## config.mk

```make
export PLATFORM = asap7
export DESIGN_NAME = fetch_stage
export DESIGN_NICKNAME = d
export VERILOG_FILES = /design/src/rtl/fetch_stage.sv
export SDC_FILE = /design/constraint.sdc
export NUM_CORES = 1
export LEC_CHECK = 0
export ABC_AREA = 0
export BUFFER_PORTS_ARGS = -buffer_cell BUFx2_ASAP7_75t_R
export CAP_MARGIN = 20
export CORE_MARGIN = 0.75
export CORE_UTILIZATION = 30
export CORNER = TC
export DETAILED_ROUTE_END_ITERATION = 10
export PLACE_DENSITY_LB_ADDON = 0.1
export SYNTH_ARGS = -nofsm -noshare
export SYNTH_HDL_FRONTEND = slang
export SYNTH_SLANG_ARGS = --single-unit
export TNS_END_PERCENT = 100
```

## constraint.sdc

```tcl
# times in ps, capacitances in fF
create_clock -name clk -period 1050 [get_ports clk]
set_clock_uncertainty 5 [all_clocks]
set_input_delay 105 -clock clk [delete_from_list [all_inputs] [get_ports clk]]
set_output_delay 105 -clock clk [all_outputs]
set_load 2 [all_outputs]
```

## src/rtl/fetch_stage.sv

```systemverilog
// fetch_stage: PC, instruction memory addressing and IF/ID register; FETCH_BOUND_CHECK_EN adds an out-of-range fetch fault
module fetch_stage #(
  parameter int                WIDTH    = 32,
  parameter logic [WIDTH-1:0]  RESET_PC = '0,
  parameter int                IMEM_LEN = 72
) (
  input  logic             clk,
  input  logic             rst,
  input  logic             i_stall,
  input  logic             i_flush,
  input  logic             i_redirect,
  input  logic [WIDTH-1:0] i_redirect_pc,
  input  logic             i_halt,
  output logic [WIDTH-3:0] o_imem_add,
  input  logic [WIDTH-1:0] i_imem_data,
  output logic [WIDTH-1:0] o_if_instr,
  output logic [WIDTH-1:0] o_if_pc,
  output logic [WIDTH-1:0] o_if_pc_plus4,
  output logic             o_if_valid,
  output logic             o_fault
);
  typedef enum logic [1:0] {S_BOOT, S_RUN, S_HALT} state_t;
  state_t           r_state, w_state_nxt;
  logic [WIDTH-1:0] r_pc, r_instr, r_if_pc, r_if_pc_plus4;
  logic             r_valid;
  logic             w_run, w_capture, w_oob;
  logic [WIDTH-1:0] w_pc_plus4, w_redirect_pc;
  if (IMEM_LEN < 4) begin : g_len_check
    $error("IMEM_LEN must cover at least one instruction word");
  end
  assign w_run         = r_state == S_RUN;
  assign w_capture     = w_run && !i_halt && !i_redirect && !i_stall;
  assign w_pc_plus4    = r_pc + WIDTH'(4);
  assign w_redirect_pc = i_redirect_pc & ~WIDTH'(3);
  assign o_imem_add    = r_pc[WIDTH-1:2];
  assign o_if_instr    = r_instr;
  assign o_if_pc       = r_if_pc;
  assign o_if_pc_plus4 = r_if_pc_plus4;
  assign o_if_valid    = r_valid;
`ifdef FETCH_BOUND_CHECK_EN
  logic r_fault;
  assign w_oob   = w_capture && (r_pc >= WIDTH'(IMEM_LEN));
  assign o_fault = r_fault;
  // sticky fault flag, cleared only by reset
  always_ff @(posedge clk or posedge rst) begin
    if (rst) r_fault <= 1'b0;
    else if (w_oob) r_fault <= 1'b1;
  end
`else
  assign w_oob   = 1'b0;
  assign o_fault = 1'b0;
`endif
  // state register
  always_ff @(posedge clk or posedge rst) begin
    if (rst) r_state <= S_BOOT;
    else r_state <= w_state_nxt;
  end
  // BOOT lasts one cycle; halt or an out-of-range capture parks the stage in HALT
  always_comb begin
    w_state_nxt = r_state;
    w_state_nxt = (r_state == S_BOOT) ? S_RUN :
                  (w_run && (i_halt || w_oob)) ? S_HALT : r_state;
  end
  // PC and IF/ID update in RUN: halt > redirect > stall > capture
  always_ff @(posedge clk or posedge rst) begin
    if (rst) begin
      r_pc          <= RESET_PC & ~WIDTH'(3);
      r_instr       <= '0;
      r_if_pc       <= '0;
      r_if_pc_plus4 <= '0;
      r_valid       <= 1'b0;
    end else if (w_run) begin
      if (i_halt) r_valid <= 1'b0;
      else if (i_redirect) begin
        r_pc    <= w_redirect_pc;
        r_valid <= 1'b0;
      end else if (i_stall) r_valid <= r_valid & ~i_flush;
      else if (w_oob) r_valid <= 1'b0;
      else begin
        r_instr       <= i_imem_data;
        r_if_pc       <= r_pc;
        r_if_pc_plus4 <= w_pc_plus4;
        r_pc          <= w_pc_plus4;
        r_valid       <= ~i_flush;
      end
    end
  end
endmodule

```

# After elaboration in Yosys (flattened, before gate mapping)
# Cells that the tools add are included.
# word_totals
regBits,131
output_inout_bits,128
elab_cells,26
# classes
add_sub_neg,1
eq_ne,2
muxes,7
bitwise,5
n_reduce_logical,5
# ops
cell,n
$mux W32,2
$add A32 B3 Y32 const B,1
$mux W2,2
$not A1 Y1,4
$reduce_and A4 Y1,1
$mux W1,3
$reduce_and A3 Y1,1
$eq A2 B1 Y1 const B,1
$logic_not A2 Y1,1
$ne A2 B1 Y1 const B,1
$reduce_bool A2 Y1,1
$and A1 B1 Y1,1
$logic_and A1 B1 Y1,1

# Logic depth before layout (Yosys ltp)
# Gate-level depths: netlist of the first run.
# logic_depth
depth_word,5
depth_mapped,8
ltp_nobuf,5

# Least setup slack after synthesis of the first run
# No wires, ideal clock.
# synth_path
path_type,flip-flop to flip-flop
start,register r_pc[3]
end,"register r_if_pc_plus4[30], in the netlist o_if_pc_plus4[30]"
setup_ps,8.5
arrival_ps,330.6
required_ps,1036.5
path_slack_ps,705.9
path_stages_with_launch,8
n_path_buf,2
synth_period_minus_slack_ps,344.1
cell_sequence,DFFASRHQNx1 -> OR4x1 -> BUFx6f -> OR4x2 -> OR3x1 -> BUFx6f -> OR4x1 -> OA211x2
# synth_between
elab_chain_len,1
# synth_lines
element,line,text
from (decl),24,"logic [WIDTH-1:0] r_pc, r_instr, r_if_pc, r_if_pc_plus4;"
from (signal assigned),67,r_pc <= RESET_PC & ~WIDTH'(3);
from (signal assigned),75,r_pc <= w_redirect_pc;
from (signal assigned),83,r_pc <= w_pc_plus4;
$add A32 B3 Y32,33,assign w_pc_plus4 = r_pc + WIDTH'(4);
to (signal assigned),82,r_if_pc_plus4 <= w_pc_plus4;
to (decl),24,
# No other way between the ends.
# A chain may end at the register's enable or synchronous reset.

# Worst setup path after layout of the first run
# layout_path
start,input i_redirect
end,"register r_if_pc_plus4[10], in the netlist o_if_pc_plus4[10]"
# layout_between
elab_chain_len,2
# layout_lines
element,line,text
from (decl),11,"input logic i_redirect,"
$not A1 Y1 (no source line),-,
$reduce_and A4 Y1 (no source line),-,
# No other way between the ends.

==> impl_results.md, run 1 <==
* Leakage at 0.0878 µW
* Total number of vias at roughly 7,300
* Port bufs at 190
* Yosys cell types at 30
* Final max-slew violation count at 0
* Final Cycle Share at 0.541
* Die width at 19.5 µm
* Area share of the largest cell type after synthesis at 0.487
* Status: finished clean
* CTS max path bufs at 2
* Synth Flop Type: DFFASRHQNx1
* Total clock sinks at 125
* Yosys warns at 1
* CTS tree: done
* Final core utilization at 0.380
* Vias in the first global route at 6,736
* Clk Latency, worst-skew pair at 85 ps
* # diodes at 0
* Slew margin rel. at 0.0469
* Grt total ovfl at 0
* Syn avg cell area at 0.137 µm²
* Synth area leader: DFFASRHQNx1
* Final setup violation count at 0
* Hold buffers post-CTS at 0
* Clock transition at path regs at 15 ps
* CTS Root Cell: BUFx4
* Most frequent cell after synthesis: INVx1
* Mapped cell area at 97.4 µm²
* Worst r2r path cells at 5
* CP max FO at 135
* R2r setup slk at 651 ps
* RD Place Congestion at 0.528
* Largest net degree at the start of global routing at ~140
* RSZ-0062 raised after global routing: no
* Synthesis-stage register bit count at 125
* WHS Path Cells at 3
* CP Capture Type: register
* Iteration-0 DRC count of the detailed router at 163
* Io pins at 198
* PD cells at 2990 mW/mm²
* WP data required at approximately 1100 ps
* Slew @ Worst Pin at 305 ps
* Router iterations before antenna repair at 4
* Crit path DAT at 621 ps
* First-pass GRT wire length at 3710 µm
* Die ar. at about 380 µm²
* Fraction of registers with async set/reset at 1.00
* Highest Clock Rate at 1760 MHz
* Total Negative Setup Slacks at 0 ps
* Max Cap Violations at 0
* Ranking of synthesized cells by area: DFFASRHQNx1 49%, OA21x2 7.3%, INVx1 6.0%, BUFx2 3.9%, NAND2x1 3.9%
* Nets at 1,065
* Cells resized by post-CTS repair at 0
* Initial core utilization at 0.304
* Cells after synthesis at 709
* Setup Buffers After CTS at 0
* WS Path Type: in -> reg
* Area grow syn2layout at 24.9%
* Routed Antenna Nets at 0
* Top cells by count, synth: 133 x INVx1, 125 x DFFASRHQNx1, 70 x OA21x2
* Drt wl/cell at between 2 and 2.5 µm
* Post-layout minimum cycle time at 568 ps
* Core Footprint at 320 µm²
* Hold Fails Final Rpt at 0
* CP startpoint kind: primary input
* Final HPWL DP at 1630 µm
* Fill count at 1,722
* Sequential area share after synthesis at 0.487
* Hold Crit Class: in -> reg
* CTS Buf Count at 17
* Via density at 6.41
* DRC Markers at 0
* CTS H-tree lvls at 4
* Peak supply drop at 906 µV
* Die Y at 19.5 µm
* Row count at 66
* Gr usage total at 0.0775
* Ratio of cells with drive above 1 in the final layout at 0.370
* Routed wire length at 2440 µm
## worst max-delay path, cell delays in order
cell and delay (ps):
BUFx2 59, INVx2 130, AND5x1 66, BUFx6f 67, AND3x1 63, AO21x1 19
## kinds of logic after synthesis
group | synth area share
and+or+nand+nor | 0.208
AOI/OAI and AO/OA | 0.186
DFF | 0.487
other | 0.000898
xor gates and xnor gates | 0.0148
buffers and inverters | 0.103
## through the flow
stage | cells | setup slack (ps) | hold slack (ps) | cell area, µm² | total power (µW)
2_1_floorplan | 837 | 604 | 49.7 | 103 | 197
6_report | 1139 | 482 | 36.9 | 122 | 364
3_5_place_dp | 1108 | 435 | 51.8 | 117 | 224
4_1_cts | 1139 | 516 | 33.5 | 122 | 368
5_1_grt | 1139 | 469 | 31.4 | 122 | 378
3_3_place_gp | 1108 | 431 | 51.4 | 117 | 224
## flip-flops by register name, indices dropped and copies added (netlist names)
name	cells
r_pc	30
r_state	2
o_if_valid	1
o_if_pc	30
o_if_instr	32
o_if_pc_plus4	30
## layout make-up
class                      instances  area, µm²  share of cell area
clock buffer                      19       3.65              0.0300
clock inverter                    12       1.09             0.00899
inverter                         133       5.88              0.0483
multi-input combinational        394       39.9               0.328
sequential                       125       47.4               0.389
tap                              132       3.85              0.0316
tie                              130       5.69              0.0467
timing repair buffer             194       14.3               0.117
## where the power goes
| part | switching [µW] | leakage (µW) | total, µW | internal (µW) |
|---|---|---|---|---|
| combinational | 42.0 | 0.0605 | 83.1 | 41.0 |
| clock | 65.7 | 0.00671 | 143 | 77.2 |
| sequential | 11.9 | 0.0206 | 138 | 126 |
## cells in the final DEF, fill, tap and decap left out, types with 24 or more instances in the layout
master       instances
OR2x2               35
INVx1              131
NAND2x1             43
DFFASRHQNx1        125
OAI21x1             24
OA21x2              70
OR3x1               38
BUFx2              191
AO21x1              37
TIEHIx1            125
## routing by layer
metal | GRT usage | up-vias | wire, µm
M7 | 0 | - | 0
M6 | 0 | 0 | 0
M5 | 0.0232 | 0 | 86
M4 | 0.0285 | 95 | 193
M3 | 0.141 | 383 | 1080
M2 | 0.190 | 4085 | 1080
M1 | - | 2743 | -
## final timing paths
| kind | startpoint | to |
|---|---|---|
| setup / recovery | i_redirect | o_if_pc_plus4[10] |
| hold / removal | i_redirect_pc[23] | r_pc[23] |
| setup reg to reg | r_pc[2] | r_pc[30] |
| hold reg to reg | o_if_pc_plus4[4] | o_if_pc_plus4[4] |
| max in group asynchronous | rst | o_if_pc_plus4[22] |
| min in group asynchronous | rst | o_if_instr[19] |
Power figures use the tool's default switching activity.
==> run 2: changes to the inputs <==
ABC_AREA = 1   (was 0)
clock period = 500 ps   (was 1050 ps; I/O delays follow)
==> run 2 against run 1 <==
Compared with the run above: count of clock-buffer cells in the layout grew 8; routed wire length is 1.3% lower; register-to-register slack worse by 530 ps; area after synthesis up 6.6%; non-clock buffer count grew 119; sequential share of layout area fell by 4.3 points; largest power group is now registers; via count grew 3.1%; final area increased by 13%; largest cell class unchanged.
==> impl_results.md, run 2 <==
* Gr usage total at 0.0742
* Commonest non-fill, non-tap cell in the layout: BUFx2
* CP startpoint kind: register
* Most frequent cell after synthesis: INVx1
* Synth area leader: DFFASRHQNx1
* Sequential area share after synthesis at 0.456
* Final max-slew violation count at 0
* Max Cap Violations at 0
* Slowest stage cell, crit path: DFFASRHQNx1
* Core Footprint at about 340 µm²
* Die width at 20.1 µm
* PD cells at 7770 mW/mm²
* CP max FO at 72
* Die Y at 20.1 µm
* WS Path Type: reg -> reg
* Synth Flop Type: DFFASRHQNx1
* Fraction of registers with async set/reset at 1.00
* Slew @ Worst Pin at 255 ps
* Crit path DAT at 435 ps
* Cells resized by post-CTS repair at 0
* M4 routed WL at around 180 µm
* Synthesis-stage register bit count at about 130
* # diodes at 0
* Hold Crit Class: in -> async
* Final HPWL DP at 1730 µm
* RSZ-0062 raised after global routing: no
* CTS Buf Count at 17
* Max incr delay on CP at approximately 73 ps
* Peak supply drop at around 2400 µV
* Worst r2r path cells at 7
* Die ar. at approximately 400 µm²
* Initial core utilization at 0.304
* Post-layout minimum cycle time at around 380 ps
* Total clock sinks at 125
* RD Place Congestion at 0.536
* Overall power at 1060 µW
* Top Family by Delay on Critical Path: simple AND/OR/NAND/NOR gates
* First-pass GRT wire length at 3790 µm
* Pre-CTS setup slack at 152 ps
* Status: finished clean
* Top Layer Used: M5
* Critical-path cell list: INVx2 > OR3x2 > INVx2 > AND3x2 > BUFx6f > NOR2x1 > AOI21x1
* Total number of vias at around 7,500
* Io pins at 198
* Leakage at 0.0947 µW
* Slew margin rel. at 0.205
* CP Capture Type: register
* Final Cycle Share at 0.763
* Total Negative Setup Slacks at 0 ps
* Ranking of synthesized cells by area: DFFASRHQNx1 46%, NOR2x1 11%, AO21x2 6.8%, NAND2x1 6.0%, INVx1 5.7%
* CTS tree: done
* Final setup violation count at 0
* Most frequent cells in the layout: 307 x BUFx2, 133 x INVx1, 129 x NOR2x1
* Row count at 68
* Levels on crit path at 7
* DRC Markers at 0
* DR WL M3 at ~1100 µm
* Max reg flops at 32
* Cell mode on critical path: INVx2
* Hold Fails Final Rpt at 0
* Area share of the largest cell type after synthesis at 0.456
* Top cells by count, synth: 135 x INVx1, 129 x NOR2x1, 125 x DFFASRHQNx1
* Yosys cell types at 38
* CTS max path bufs at 2
* Clock transition at path regs at 14 ps
* Grt total ovfl at 0
* Mapped cell area at a little over 100 µm²
* Vias in the first global route at 7,345
* Yosys warns at 1
* Nets at 1,236
* Routed wire length at roughly 2400 µm
* CTS H-tree lvls at 4
* Clk Latency, worst-skew pair at 85 ps
* Area grow syn2layout at 31.8%
* Ratio of cells with drive above 1 in the final layout at 0.406
* Cells after synthesis at about 750
* Drt wl/cell at between 1.5 and 2 µm
* CP bufs+invs at 3
* Via density at between 5 and 6
* Routed Antenna Nets at 0
* M2 WL at 1080 µm
* Iteration-0 DRC count of the detailed router at around 100
* WP data required at 553 ps
* Router iterations before antenna repair at 4
* Syn avg cell area at roughly 0.14 µm²
* Highest Clock Rate at 2620 MHz
* Port bufs at 190
* Final setup margin at 119 ps
* Largest net degree at the start of global routing at 73
* CTS Root Cell: BUFx4
## run 2: timing repair
| action | in CTS | in global routing |
|---|---|---|
| hold buffers | 113 | 2 |
| setup buffers | 0 | 0 |
| endpoints found under the hold margin | 121 | 2 |
## run 2: metrics by stage
step | hold WS (ps) | area (µm²) | cells | utilization
3_5_place_dp | 51.5 | 123 | 1168 | 0.361
5_1_grt | 4.30 | 137 | 1313 | 0.401
2_1_floorplan | 49.7 | 109 | 876 | -
3_3_place_gp | 51.7 | 123 | 1168 | 0.361
6_report | 4.69 | 137 | 1313 | 0.401
4_1_cts | 0.432 | 137 | 1311 | 0.401
## run 2: final cells by class
type	count	area [µm²]
multi-input cells	439	45.3
fillers	1899	204
flip-flops and latches	125	47.4
clock buffers	27	5.03
tie cells	130	5.69
well taps	136	3.97
clock inverters	3	0.233
repair buffers	313	23.0
inverters	140	6.27
## run 2: path summary, 6_finish.rpt
check,startpoint,to,slack (ps)
worst max-delay path,r_state[1],o_if_pc_plus4[31],119
worst min-delay path,rst,o_if_instr[13],5
worst max register to register,r_state[1],o_if_pc_plus4[31],119
worst min register to register,o_if_pc_plus4[30],o_if_pc_plus4[30],52
max in group asynchronous,rst,o_if_pc[25],341
min in group clk,i_redirect_pc[21],r_pc[21],15
## run 2: kinds of logic (layout without fill, tap and decap cells)
logic type,Yosys count,after routing,share of synthesized area
xor+xnor,18,18,0.0281
buf+inv,182,483,0.106
other cells,2,130,0.000842
flops,125,125,0.456
simple gates,246,246,0.226
compound gates,175,175,0.182
## run 2: report_power, final
part | internal, µW | total [µW] | switching [µW]
Combinational | 164 | 343 | 179
Clock | 205 | 325 | 120
Sequential | 337 | 396 | 58.3
## run 2: worst reg2reg max path, stage delays in order, from the launching register on
cell         delay (ps)
DFFASRHQNx1          73
INVx2                13
OR3x2                42
INVx2                12
AND3x2               38
BUFx6f               37
NOR2x1              115
AOI21x1              19
## run 2: metal layers
metal	vias up	track usage
M1	2985	-
M2	4118	0.177
M3	332	0.140
M4	99	0.0262
M5	0	0.0217
M6	0	0
M7	-	0
==> run 3: changes to the inputs <==
ABC_AREA = 0   (was 1)
clock period = 340 ps   (was 500 ps; I/O delays follow)
==> run 3 against run 2 <==
Compared with the run above: worst hold slack better by 0.34 ps; global-route usage up 0.95 points; flip-flop and latch count unchanged; routed wire length up 6.9%; critical path depth down 2; critical path type unchanged; critical endpoint is now o_if_pc_plus4[30]; largest cell class unchanged.
==> impl_results.md, run 3 (synthesized netlist as in run 1, its figures left out) <==
* Io pins at just under 200
* Die Y at 19.5 µm
* Slew @ Worst Pin at 155 ps
* DR WL M3 at 1180 µm
* CTS max path bufs at 2
* Post-layout minimum cycle time at 325 ps
* Reg-to-reg critical path startpoint: r_pc[12]
* Row count at 66
* Clock transition at path regs at 16 ps
* Leakage at 0.108 µW
* Slew margin rel. at 0.517
* First-pass GRT wire length at between 4000 and 5000 µm
* Peak supply drop at 2750 µV
* RSZ-0062 raised after global routing: no
* Die width at 19.5 µm
* M2 WL at 1120 µm
* RD Place Congestion at 0.539
* Final setup violation count at 0
* Largest net degree at the start of global routing at 56
* Setup Buffers After CTS at 0
* Ratio of cells with drive above 1 in the final layout at 0.474
* Total clock sinks at 125
* Router iterations before antenna repair at 3
* WP data required at between 400 and 500 ps
* Port bufs at 190
* # diodes at 0
* Crit path DAT at 395 ps
* Worst r2r path cells at 5
* CP Capture Type: register
* Die ar. at 381 µm²
* Multi-input gate area at 39.9 µm²
* Vias in the first global route at 7,780
* CTS H-tree lvls at 4
* Highest Clock Rate at 3080 MHz
* Final Cycle Share at 0.955
* Hold Crit Class: in -> async
* M4 routed WL at 199 µm
* Core Footprint at 320 µm²
* R2r setup slk at between 15 and 20 ps
* Grt total ovfl at 0
* Total Negative Setup Slacks at 0 ps
* Routed Antenna Nets at 0
* CTS Root Cell: BUFx4
* Most frequent cells in the layout: 343 x BUFx2, 131 x INVx1, 125 x DFFASRHQNx1, 125 x TIEHIx1, 70 x OA21x2
* Hold buffers post-CTS at 148
* Routed wire length at 2580 µm
* Cells resized by post-CTS repair at 0
* DRC Markers at 0
* Max reg flops at 32
* Final max-slew violation count at 0
* RR Endpoint: o_if_pc_plus4[30]
* Initial core utilization at 0.304
* Fill count at approximately 1,800
* Area grow syn2layout at 41.1%
* WS Path Type: reg -> reg
* Overall power at 1200 µW
* Clk Latency, worst-skew pair at 85 ps
* Status: finished clean
* Commonest non-fill, non-tap cell in the layout: BUFx2
* Final HPWL DP at 1820 µm
* PD cells at 8740 mW/mm²
* Max Cap Violations at 0
* Hold Fails Final Rpt at 0
* Total number of vias at a little over 8,000
* CP startpoint kind: register
* Gr usage total at 0.0837
* CTS Buf Count at 17
* Nets at about 1,300
* Via density at 6.07
* CTS tree: done
* Placed Cells at ~1,200
* Final core utilization at 0.429
* Cell Count, Final, Fillers Out at 1,338
* Iteration-0 DRC count of the detailed router at 131
* Drt wl/cell at between 1.5 and 2 µm
* Worst hold slack at 5.03 ps
* Register area at 47.4 µm²
* CP max FO at 6
==> run 3: cell types whose count changed in the layout (fill, tap and decap cells not counted), moves of 13 or more <==
| cell | before | now |
|---|---|---|
| OA21x2 | 11 | 70 |
| BUFx2 | 307 | 343 |
| AO21x2 | 69 | 0 |
| XOR2x2 | 15 | 0 |
| NOR2x1 | 129 | 22 |
| NAND2x1 | 71 | 43 |
| OR3x1 | 1 | 38 |
| BUFx3 | 7 | 48 |
| OR4x1 | 0 | 17 |
| OR2x2 | 2 | 35 |
| AND4x1 | 0 | 13 |
==> run 3: metrics by stage <==
step | instance area (µm²) | setup slack, ps
2_1_floorplan | 103 | 1.75
3_3_place_gp | 121 | 21.6
3_5_place_dp | 121 | 19.0
4_1_cts | 137 | 13.4
5_1_grt | 137 | 5.49
6_report | 137 | 15.4
==> run 3: routing by layer <==
layer	track usage	part of all wire	vias to the layer above
M4	0.0258	0.077	103
M1	-	-	3140
M5	0.0215	0.032	0
M3	0.161	0.46	390
M6	0	0	0
M7	0	0	-
M2	0.202	0.43	4490
==> run 3: power breakdown <==
part / internal, µW / switching (µW) / total, µW
registers: 388 / 21.6 / 410
logic: 169 / 159 / 328
clock network: 275 / 188 / 463
==> run 3: worst max-delay path by stage <==
stage          startpoint           endpoint  slack [ps]
2_1_floorplan     r_pc[3]  o_if_pc_plus4[30]           2
3_3_place_gp      r_pc[4]  o_if_pc_plus4[27]          22
3_5_place_dp      r_pc[4]  o_if_pc_plus4[27]          19
4_1_cts           r_pc[4]           r_pc[27]          13
5_1_grt          r_pc[12]  o_if_pc_plus4[30]           5
6_report         r_pc[12]  o_if_pc_plus4[30]          15
==> run 3: area by class of cell <==
type                    count  area share
clock buffers              25      0.0326
clock inverters             7     0.00446
inverters                 133      0.0427
multi-input cells         394       0.290
flip-flops and latches    125       0.345
well taps                 132      0.0280
tie cells                 130      0.0414
repair buffers            392       0.216
==> run 3: critical path: stages (launching register included) <==
cell and delay (ps):
DFFASRHQNx1 62, OR4x1 56, OR4x2 54, OR3x1 53, OR4x1 46, OA211x2 37
